$ cat config.mk
export PLATFORM = ihp-sg13g2
export DESIGN_NAME = block_lock_fsm
export DESIGN_NICKNAME = d
export VERILOG_FILES = /design/src/rtl/block_lock_pkg.sv /design/src/rtl/block_lock_fsm.sv
export SDC_FILE = /design/constraint.sdc
export NUM_CORES = 1
export LEC_CHECK = 0
export CAP_MARGIN = 25
export CORE_UTILIZATION = 25
export DETAILED_ROUTE_END_ITERATION = 6
export DONT_BUFFER_PORTS = 1
export GPL_ROUTABILITY_DRIVEN = 0
export GPL_TIMING_DRIVEN = 0
export SYNTH_ARGS = -nofsm -noshare
export SYNTH_HDL_FRONTEND = slang
export SYNTH_SLANG_ARGS = --single-unit
export TNS_END_PERCENT = 20
$ cat constraint.sdc
create_clock -name i_clk -period 1.2 [get_ports i_clk]
set_input_delay 0 -clock i_clk [delete_from_list [all_inputs] [get_ports i_clk]]
set_output_delay 0 -clock i_clk [all_outputs]
set_load 0.01 [all_outputs]
$ cat src/rtl/block_lock_pkg.sv
// Shared types and helpers for the 64b/66b block-lock controller.
// Sync header encodings and the lock FSM state enum live here.
package block_lock_pkg;

  localparam logic [1:0] SH_DATA = 2'b01;
  localparam logic [1:0] SH_CTRL = 2'b10;

  typedef enum logic [1:0] {
    RESET_CNT    = 2'd0,
    TEST_SH      = 2'd1,
    SLIP_WAIT_ST = 2'd2
  } lock_state_t;

  // Only the two transition encodings are legal sync headers.
  function automatic logic is_valid_hdr(
    input logic [1:0] hdr
  );
    return (hdr == SH_DATA) || (hdr == SH_CTRL);
  endfunction

endpackage

$ cat src/rtl/block_lock_fsm.sv
// Block-lock controller for the 64b/66b receive path.
// Slips block_sync until a clean 64-header window, then guards lock.
module block_lock_fsm
  import block_lock_pkg::*;
#(
  parameter int HDR_WIDTH    = 2,
  parameter int SH_CNT_MAX   = 64,
  parameter int SH_INVLD_MAX = 16,
  parameter int SLIP_WAIT    = 32,
  parameter int SLIP_CNT_W   = 8
) (
  input  logic                  i_clk,
  input  logic                  i_reset,
  input  logic [HDR_WIDTH-1:0]  i_sync_hdr,
  input  logic                  i_hdr_valid,
  output logic                  o_slip,
  output logic                  o_block_lock,
  output logic [SLIP_CNT_W-1:0] o_slip_cnt
);

  localparam int CNT_W  = $clog2(SH_CNT_MAX + 1);
  localparam int INV_W  = $clog2(SH_INVLD_MAX + 1);
  localparam int WAIT_W = $clog2(SLIP_WAIT + 1);

  localparam logic [CNT_W-1:0] CNT_LAST =
    CNT_W'(SH_CNT_MAX - 1);
  localparam logic [INV_W-1:0] INV_LAST =
    INV_W'(SH_INVLD_MAX - 1);
  localparam logic [WAIT_W-1:0] WAIT_LAST =
    WAIT_W'(SLIP_WAIT - 1);

  lock_state_t state;
  lock_state_t state_d;

  logic [CNT_W-1:0]      sh_cnt;
  logic [CNT_W-1:0]      sh_cnt_d;
  logic [INV_W-1:0]      invld_cnt;
  logic [INV_W-1:0]      invld_cnt_d;
  logic [WAIT_W-1:0]     wait_cnt;
  logic [WAIT_W-1:0]     wait_cnt_d;
  logic                  slip_d;
  logic                  lock_d;
  logic [SLIP_CNT_W-1:0] slip_cnt_d;

  logic hdr_bad;
  logic slip_hit;
  logic win_done;
  logic win_clean;

  // A bad header slips when unlocked or when it is the last straw.
  assign hdr_bad   = !is_valid_hdr(i_sync_hdr);
  assign slip_hit  = i_hdr_valid && hdr_bad &&
                     (!o_block_lock ||
                      invld_cnt == INV_LAST);
  assign win_done  = i_hdr_valid && (sh_cnt == CNT_LAST);
  assign win_clean = win_done && !hdr_bad &&
                     (invld_cnt == '0);

  // State register.
  always_ff @(posedge i_clk) begin
    if (i_reset) begin
      state <= RESET_CNT;
    end else begin
      state <= state_d;
    end
  end

  // Next-state logic; slip outranks window completion.
  always_comb begin
    state_d = state;
    unique case (state)
      RESET_CNT: begin
        state_d = TEST_SH;
      end
      TEST_SH: begin
        if (slip_hit) begin
          state_d = SLIP_WAIT_ST;
        end else if (win_done) begin
          state_d = RESET_CNT;
        end
      end
      SLIP_WAIT_ST: begin
        if (wait_cnt == WAIT_LAST) begin
          state_d = RESET_CNT;
        end
      end
      default: begin
        state_d = RESET_CNT;
      end
    endcase
  end

  // Counter and output next values.
  always_comb begin
    sh_cnt_d    = sh_cnt;
    invld_cnt_d = invld_cnt;
    wait_cnt_d  = wait_cnt;
    slip_d      = 1'b0;
    lock_d      = o_block_lock;
    slip_cnt_d  = o_slip_cnt;
    unique case (state)
      RESET_CNT: begin
        sh_cnt_d    = '0;
        invld_cnt_d = '0;
        wait_cnt_d  = '0;
      end
      TEST_SH: begin
        wait_cnt_d = '0;
        if (i_hdr_valid) begin
          sh_cnt_d = sh_cnt + CNT_W'(1);
          if (hdr_bad) begin
            invld_cnt_d = invld_cnt + INV_W'(1);
          end
        end
        if (slip_hit) begin
          slip_d = 1'b1;
          lock_d = 1'b0;
          if (o_slip_cnt != '1) begin
            slip_cnt_d = o_slip_cnt + SLIP_CNT_W'(1);
          end
        end else if (win_clean) begin
          lock_d = 1'b1;
        end
      end
      SLIP_WAIT_ST: begin
        wait_cnt_d = wait_cnt + WAIT_W'(1);
      end
      default: begin
        sh_cnt_d    = '0;
        invld_cnt_d = '0;
        wait_cnt_d  = '0;
      end
    endcase
  end

  // Registered counters and outputs.
  always_ff @(posedge i_clk) begin
    if (i_reset) begin
      sh_cnt       <= '0;
      invld_cnt    <= '0;
      wait_cnt     <= '0;
      o_slip       <= 1'b0;
      o_block_lock <= 1'b0;
      o_slip_cnt   <= '0;
    end else begin
      sh_cnt       <= sh_cnt_d;
      invld_cnt    <= invld_cnt_d;
      wait_cnt     <= wait_cnt_d;
      o_slip       <= slip_d;
      o_block_lock <= lock_d;
      o_slip_cnt   <= slip_cnt_d;
    end
  end

endmodule

==> results of run 1 <==
==> kinds of logic (layout without fill, tap and decap cells) <==
group | count (synthesis) | count (layout) | synth area share
DFF | 30 | 30 | 0.526
and+or+nand+nor | 81 | 81 | 0.263
AOI/OAI and AO/OA | 22 | 22 | 0.0758
buffers and inverters | 9 | 36 | 0.0286
xor gates and xnor gates | 20 | 20 | 0.104
other | 1 | 30 | 0.00260
==> layer usage <==
metal	share of wire	vias to the layer above
Metal3	0.45	19
Metal1	-	671
Metal5	0	-
Metal4	0.011	0
Metal2	0.53	515
==> layout make-up <==
type / count / area share
Buffer: 6 / 0.0137
Clock buffer: 9 / 0.0395
Clock inverter: 2 / 0.00329
Inverter: 2 / 0.00329
Multi-Input combinational cell: 123 / 0.375
Sequential cell: 30 / 0.447
Tie cell: 30 / 0.0658
Timing Repair Buffer: 17 / 0.0526
==> stage by stage <==
| stage | TNS, ps | std cells |
|---|---|---|
| 2_1_floorplan | 0 | 192 |
| 3_3_place_gp | 0 | 192 |
| 3_5_place_dp | -1400 | 199 |
| 4_1_cts | 0 | 211 |
| 5_1_grt | 0 | 219 |
| 6_report | 0 | 219 |
==> flip-flops by register name, summed over array words and instances, names as in the netlist <==
name / cells
invld_cnt: 5
o_block_lock: 1
o_slip: 1
o_slip_cnt: 8
sh_cnt: 7
state: 2
wait_cnt: 6
==> repair_timing <==
item | 4_1_cts | 5_1_grt
hold endpoints to repair | 0 | 0
endpoints found under the setup margin | 10 | 15
resized for setup | 7 | 9
setup buffers | 1 | 9
pin swaps | 3 | 5
==> path summary, 6_finish.rpt <==
check / startpoint / depth (start not counted) / end
worst max register to register: state[0]$_SDFFE_PP0P_ / 7 / o_slip_cnt[1]$_SDFFE_PP0P_
worst max-delay path: state[0]$_SDFFE_PP0P_ / 7 / o_slip_cnt[1]$_SDFFE_PP0P_
worst min-delay path: i_reset / 3 / state[0]$_SDFFE_PP0P_
worst min register to register: wait_cnt[0]$_SDFF_PP0_ / 1 / wait_cnt[0]$_SDFF_PP0_
==> report_power, final <==
part	total (mW)	internal [mW]	switching [mW]
Clock	0.517	0.278	0.239
Sequential	1.38	1.37	0.00967
Combinational	0.101	0.0411	0.0597
Total	2.00	1.69	0.308
==> synthesized netlist by cell type (5+ instances only) <==
master,instances,area [um2]
dfrbpq_1,30,1470
nor2_1,26,189
xor2_1,11,160
and2_1,10,90.7
nand4_1,10,109
a21oi_1,9,81.6
xnor2_1,9,131
nand3_1,8,72.6
a22oi_1,7,75.9
o21ai_1,6,54.4
buf_1,5,36.3
nand2_1,5,36.3
==> critical path: stages, from the launching register on <==
cell,delay (ps)
dfrbpq_2,200
nor2b_2,140
buf_8,90
and3_2,150
buf_8,90
nand4_1,120
xor2_1,130
nor2_1,70
==> impl_metrics.env, run 1 <==
export IMPL_status="completed"
export IMPL_vdd_ir_drop_max_uv=4300
export IMPL_vias=1205
export IMPL_fin_skew_ps=2.58
export IMPL_drive_above_1_share=0.110
export IMPL_setup_ws_ps=87.5
export IMPL_stdcell_area_um2=3310
export IMPL_post_route_period_util=0.927
export IMPL_clock_sinks=30
export IMPL_grt_pass1_vias=1227
export IMPL_dpl_hpwl_um=3310
export IMPL_end_kind="flip-flop"
export IMPL_finish_net_count=224
export IMPL_ant_nets=0
export IMPL_cts_inserted_buffers=9
export IMPL_layout_commonest_cell="tiehi"
export IMPL_post_route_util=0.309
export IMPL_r2r_slack_ps=90
export IMPL_die_h_um=141
export IMPL_core_um2=10700
export IMPL_die_w_um=141
export IMPL_syn_avg_cell_area_um2=17.2
export IMPL_wl_per_cell_um=20.6
export IMPL_max_freq_mhz=899
export IMPL_setup_viol=0
export IMPL_antenna_found_initial=0
export IMPL_route_detailed_drc=0
export IMPL_wl_metal3_um=2050
export IMPL_yosysSeqAreaShare=0.526
export IMPL_seqCellArea_um2=1480
export IMPL_synth_seq_cells=30
export IMPL_grt_use_metal4=0
export IMPL_synth_warnings=1
export IMPL_synthFlopType="dfrbpq_1"
export IMPL_metal2_usage=0.0785
export IMPL_most_common_layout_cells="tiehi, nor2_1, dfrbpq_1"
export IMPL_wl_metal2_um=2400
export IMPL_grt_use_metal3=0.0584
export IMPL_num_io_pins=15
export IMPL_diodes=0
export IMPL_yosysUniqueCellTypes=25
export IMPL_dp_slack_ps=-192
export IMPL_hold_class="input pin to flip-flop"
export IMPL_hold_buffers=0
export IMPL_dr_pass1_iters=4
export IMPL_drv_fanout=0
export IMPL_cts_clk_slew_worst_paths_ps=40
export IMPL_drt_iter0_drc=44
export IMPL_rsz0062_at_grt="false"
export IMPL_grt_ovfl_total=0
export IMPL_avgViaCountPerCell=5.50
export IMPL_hold_viol=0
export IMPL_grt_pass1_wl_um=7110
export IMPL_path_class="flip-flop to flip-flop"
export IMPL_gr_usage_all_layers=0.0337
export IMPL_powerDensity_nw_per_um2=603
export IMPL_placedInstanceArea_um2=3060
export IMPL_root_buffer="buf_4"
export IMPL_cts_max_level=3
export IMPL_cts_max_path_buffers=2
export IMPL_min_period_ps=1110
export IMPL_syn_area_um2=2800
export IMPL_tap_cells=0
export IMPL_grt_max_degree=9
export IMPL_nFillCells=725
export IMPL_slew_limit_headroom=0.897
export IMPL_total_power_mw=2.00
export IMPL_port_buffer_count=0
export IMPL_critPathMaxFanout=8
export IMPL_cap_violations=0
export IMPL_leakage_nw=472
export IMPL_crit_arrival_ps=1210
export IMPL_syn2layout_area_growth_pct=18.4
export IMPL_fin_hold_ws_ps=53.6
export IMPL_routed_wl_um=4510
export IMPL_die_area_um2=19800
export IMPL_rows=27
export IMPL_initial_core_util=0.261
export IMPL_worst_pin_slew_ps=258
export IMPL_start_kind="flip-flop"
export IMPL_dr_wl_metal4_um=51
export IMPL_required_ps=1300
export IMPL_cts_tree="done"
export IMPL_clock_latency_ps=220
export IMPL_final_max_slew_viol_count=0
export IMPL_syn_inst=163
export IMPL_busiest_layer="Metal2"
export IMPL_multiInputGateArea_um2=1240
No activity file was read; power rests on OpenSTA's default activity.
==> run 2: changes to the inputs <==
--- a/config.mk
+++ b/config.mk
@@ -10,7 +10,6 @@
 export DETAILED_ROUTE_END_ITERATION = 6
 export DONT_BUFFER_PORTS = 1
 export GPL_ROUTABILITY_DRIVEN = 0
-export GPL_TIMING_DRIVEN = 0
 export SYNTH_ARGS = -nofsm -noshare
 export SYNTH_HDL_FRONTEND = slang
 export SYNTH_SLANG_ARGS = --single-unit
==> impl_metrics.env, run 2 (synthesized netlist as in run 1, its figures left out) <==
export IMPL_post_route_period_util=0.909
export IMPL_syn2layout_area_growth_pct=16.1
export IMPL_cts_inserted_buffers=9
export IMPL_grt_pass1_wl_um=7070
export IMPL_antenna_found_initial=0
export IMPL_cts_setup_buffers=0
export IMPL_clock_sinks=30
export IMPL_gr_usage_all_layers=0.0332
export IMPL_routed_wl_um=4380
export IMPL_end_kind="flip-flop"
export IMPL_wl_per_cell_um=20.3
export IMPL_hold_viol=0
export IMPL_die_h_um=141
export IMPL_initial_core_util=0.261
export IMPL_die_w_um=141
export IMPL_powerDensity_nw_per_um2=609
export IMPL_root_buffer="buf_4"
export IMPL_required_ps=1300
export IMPL_slew_limit_headroom=0.883
export IMPL_die_area_um2=19800
export IMPL_finish_net_count=221
export IMPL_grt_pass1_vias=1217
export IMPL_setup_viol=0
export IMPL_largest_register_ffs=8
export IMPL_reg_top3="o_slip_cnt: 8 flops, sh_cnt: 7 flops, wait_cnt: 6 flops"
export IMPL_cap_violations=0
export IMPL_nFillCells=732
export IMPL_top_register="o_slip_cnt"
export IMPL_setup_ws_ps=110
export IMPL_dr_wl_metal4_um=54
export IMPL_seqCellArea_um2=1470
export IMPL_dr_pass1_iters=4
export IMPL_dpl_hpwl_um=3170
export IMPL_placedInstanceArea_um2=3030
export IMPL_wl_metal3_um=2070
export IMPL_tap_cells=0
export IMPL_min_period_ps=1090
export IMPL_vias=1190
export IMPL_wl_metal2_um=2260
export IMPL_vdd_ir_drop_max_uv=3390
export IMPL_hold_class="input pin to flip-flop"
export IMPL_clock_latency_ps=220
export IMPL_most_common_layout_cells="dfrbpq_1, tiehi, nor2_1"
export IMPL_fin_tns_setup_ps=0
export IMPL_stdcell_area_um2=3250
export IMPL_leakage_nw=472
export IMPL_path_class="flip-flop to flip-flop"
export IMPL_worst_pin_slew_ps=294
export IMPL_cts_clk_slew_worst_paths_ps=40
export IMPL_grt_ovfl_total=0
export IMPL_fin_skew_ps=3.12
export IMPL_rows=27
export IMPL_critPathMaxFanout=8
export IMPL_post_route_util=0.303
export IMPL_final_max_slew_viol_count=0
export IMPL_crit_arrival_ps=1190
export IMPL_total_power_mw=1.98
export IMPL_grt_max_degree=26
export IMPL_cts_tree="done"
export IMPL_dp_slack_ps=76.1
export IMPL_core_um2=10700
export IMPL_avgViaCountPerCell=5.51
export IMPL_r2r_start="state[0]$_SDFFE_PP0P_"
export IMPL_num_io_pins=15
export IMPL_startpoint="state[0]$_SDFFE_PP0P_"
export IMPL_drt_iter0_drc=52
export IMPL_cts_max_level=3
export IMPL_diodes=0
export IMPL_hp_start="i_hdr_valid"
export IMPL_multiInputGateArea_um2=1240
export IMPL_rsz0062_at_grt="false"
export IMPL_port_buffer_count=0
export IMPL_drive_above_1_share=0.0648
export IMPL_max_freq_mhz=917
export IMPL_start_kind="flip-flop"
export IMPL_route_detailed_drc=0
export IMPL_status="completed"
export IMPL_ant_nets=0
export IMPL_drv_fanout=0
export IMPL_cts_max_path_buffers=2
-- run 2: final timing paths --
path                                 to  depth (start not counted)  slack, ps
max          o_slip_cnt[1]$_SDFFE_PP0P_                          6        110
min reg2reg      wait_cnt[0]$_SDFF_PP0_                          1        280
min              sh_cnt[2]$_SDFFE_PP0P_                          4         20
max reg2reg  o_slip_cnt[1]$_SDFFE_PP0P_                          6        110
-- run 2: timing repair --
item | CTS | global route
hold endpoints to repair | 30 | 0
hold buffers | 2 | 0
resized for setup | 0 | 1
endpoints found under the setup margin | 0 | 3
-- run 2: critical path: stages, from the launching register on --
cell,delay [ps]
dfrbpq_1,220
nor2b_2,140
and3_1,140
buf_2,130
nand4_1,140
xor2_1,120
nor2_1,70
-- run 2: layer usage --
metal   global-route usage  part of all wire
Metal4                   0             0.012
Metal5                   0                 0
Metal2              0.0752              0.52
Metal3              0.0593              0.47
-- run 2: area by class of cell --
type | count | share of cell area
clock inverters | 2 | 0.00335
clock buffers | 9 | 0.0402
flip-flops and latches | 30 | 0.453
inverters | 2 | 0.00335
multi-input cells | 123 | 0.382
tie cells | 30 | 0.0671
repair buffers | 20 | 0.0514
-- run 2: through the flow --
stage / cells / hold WS (ps)
after floorplan: 192 / 167
after global placement: 198 / 69.3
after detailed placement: 198 / 72.6
after CTS: 211 / 3.00
after global routing: 216 / 14.6
final: 216 / 15.1
-- run 2: where the power goes --
| part | switching [mW] | total (mW) | internal (mW) |
|---|---|---|---|
| logic | 0.0579 | 0.0901 | 0.0321 |
| registers | 0.00773 | 1.38 | 1.37 |
| clock network | 0.231 | 0.510 | 0.278 |
| total | 0.297 | 1.98 | 1.68 |
==> run 3: changes to the inputs <==
--- a/config.mk
+++ b/config.mk
@@ -6,10 +6,12 @@
 export NUM_CORES = 1
 export LEC_CHECK = 0
 export CAP_MARGIN = 25
-export CORE_UTILIZATION = 25
+export CORE_UTILIZATION = 55
+export CTS_CLUSTER_SIZE = 4
 export DETAILED_ROUTE_END_ITERATION = 6
 export DONT_BUFFER_PORTS = 1
 export GPL_ROUTABILITY_DRIVEN = 0
+export PLACE_DENSITY = 0.73
 export SYNTH_ARGS = -nofsm -noshare
 export SYNTH_HDL_FRONTEND = slang
 export SYNTH_SLANG_ARGS = --single-unit
==> impl_metrics.env, run 3 (synthesized netlist as in run 1, its figures left out) <==
export IMPL_num_io_pins=15
export IMPL_finish_net_count=222
export IMPL_drt_iter0_drc=76
export IMPL_routed_wl_um=4530
export IMPL_die_w_um=106
export IMPL_tap_cells=0
export IMPL_vdd_ir_drop_max_uv=7340
export IMPL_nFillCells=238
export IMPL_critical_path_top_delay_family="simple AND/OR/NAND/NOR gates"
export IMPL_cts_max_path_buffers=2
export IMPL_placedInstanceArea_um2=3040
export IMPL_top_register="o_slip_cnt"
export IMPL_drv_fanout=0
export IMPL_powerDensity_nw_per_um2=606
export IMPL_grt_max_degree=25
export IMPL_ant_nets=0
export IMPL_cts_max_level=3
export IMPL_route_detailed_drc=0
export IMPL_root_buffer="buf_4"
export IMPL_critical_path_max_stage_delay_ps=220
export IMPL_layout_commonest_cell="tiehi"
export IMPL_post_route_util=0.675
export IMPL_initial_core_util=0.578
export IMPL_slew_limit_headroom=0.881
export IMPL_end_kind="flip-flop"
export IMPL_diodes=0
export IMPL_grt_pass1_wl_um=7160
export IMPL_clock_sinks=30
export IMPL_die_area_um2=11300
export IMPL_min_period_ps=1120
export IMPL_max_freq_mhz=896
export IMPL_cts_inserted_buffers=9
export IMPL_avgViaCountPerCell=5.64
export IMPL_hold_class="input pin to flip-flop"
export IMPL_wl_per_cell_um=20.9
export IMPL_drive_above_1_share=0.0691
export IMPL_dpl_hpwl_um=3150
export IMPL_final_max_slew_viol_count=0
export IMPL_port_buffer_count=0
export IMPL_grt_ovfl_total=0
export IMPL_antenna_found_initial=0
export IMPL_setup_ws_ps=83.4
export IMPL_critPathMaxFanout=8
export IMPL_status="completed"
export IMPL_die_h_um=106
export IMPL_cp_buffers_inverters=1
export IMPL_path_class="flip-flop to flip-flop"
export IMPL_stdcell_area_um2=3260
export IMPL_critPathSlowestCell="dfrbpq_1"
export IMPL_cap_violations=0
export IMPL_most_common_layout_cells="tiehi, dfrbpq_1, nor2_1"
export IMPL_fin_hold_ws_ps=17.6
export IMPL_core_um2=4830
export IMPL_worst_pin_slew_ps=299
export IMPL_crit_arrival_ps=1210
export IMPL_crit_chain="nor2b_2 -> and3_1 -> buf_1 -> nand4_1 -> xor2_1 -> nor2_1"
export IMPL_fin_skew_ps=4.15
export IMPL_vias=1223
export IMPL_cts_clk_slew_worst_paths_ps=40
export IMPL_hold_viol=0
export IMPL_setup_viol=0
export IMPL_required_ps=1290
export IMPL_cts_tree="done"
export IMPL_post_route_period_util=0.931
export IMPL_gr_usage_all_layers=0.0598
export IMPL_dr_pass1_iters=4
export IMPL_clock_latency_ps=220
export IMPL_leakage_nw=111
export IMPL_rsz0062_at_grt="true"
export IMPL_total_power_mw=1.98
export IMPL_reg_top3="o_slip_cnt: 8 flops, sh_cnt: 7 flops, wait_cnt: 6 flops"
export IMPL_rows=18
export IMPL_syn2layout_area_growth_pct=16.7
export IMPL_largest_register_ffs=8
export IMPL_dp_slack_ps=56.8
export IMPL_grt_pass1_vias=1168
export IMPL_start_kind="flip-flop"
run 3: cell count changes in the layout (fill, tap and decap cells not counted), sizes merged:
cell and change:
dlygate4sd3 +1
run 3: tightest hold or removal path, stage by stage:
cell	delay, ps
and3_1	90
nand3_1	50
a21oi_1	50
run 3: per-layer routing:
| metal | up-vias | wire (um) | global-route usage | share of wire |
|---|---|---|---|---|
| Metal5 | - | 0 | 0 | 0 |
| Metal4 | 0 | 98 | 0 | 0.022 |
| Metal3 | 31 | 1800 | 0.0867 | 0.40 |
| Metal2 | 525 | 2630 | 0.162 | 0.58 |
| Metal1 | 667 | - | - | - |
run 3: cell type report:
| cell class | count | area [um2] | area share |
|---|---|---|---|
| clock buffers | 9 | 131 | 0.0400 |
| clock inverters | 2 | 10.9 | 0.00334 |
| inverters | 2 | 10.9 | 0.00334 |
| multi-input cells | 123 | 1240 | 0.380 |
| flip-flops and latches | 30 | 1470 | 0.451 |
| tie cells | 30 | 218 | 0.0667 |
| repair buffers | 21 | 181 | 0.0556 |
run 3: through the flow:
stage	instances	setup TNS, ps
2_1_floorplan	192	0
5_1_grt	217	-2.57
4_1_cts	213	0
6_report	217	0
3_5_place_dp	199	0
3_3_place_gp	199	0
run 3: timing repair:
item | 4_1_cts | 5_1_grt
endpoints found under the hold margin | 24 | 0
setup buffers | 0 | 0
setup endpoints to repair | 0 | 8
gates resized for setup | 0 | 3
hold buffers | 3 | 0
run 3: worst paths after layout:
kind,from,endpoint,slack (ps),cells after the start
worst max-delay path,state[0]$_SDFFE_PP0P_,o_slip_cnt[2]$_SDFFE_PP0P_,80,6
worst min-delay path,i_hdr_valid,invld_cnt[4]$_SDFFE_PP0P_,20,3
worst min register to register,wait_cnt[0]$_SDFF_PP0_,wait_cnt[0]$_SDFF_PP0_,280,1
worst max register to register,state[0]$_SDFFE_PP0P_,o_slip_cnt[2]$_SDFFE_PP0P_,80,6
run 3: report_power, final:
part	switching [mW]	internal, mW
Sequential	0.00770	1.37
Clock	0.232	0.278
Combinational	0.0593	0.0334
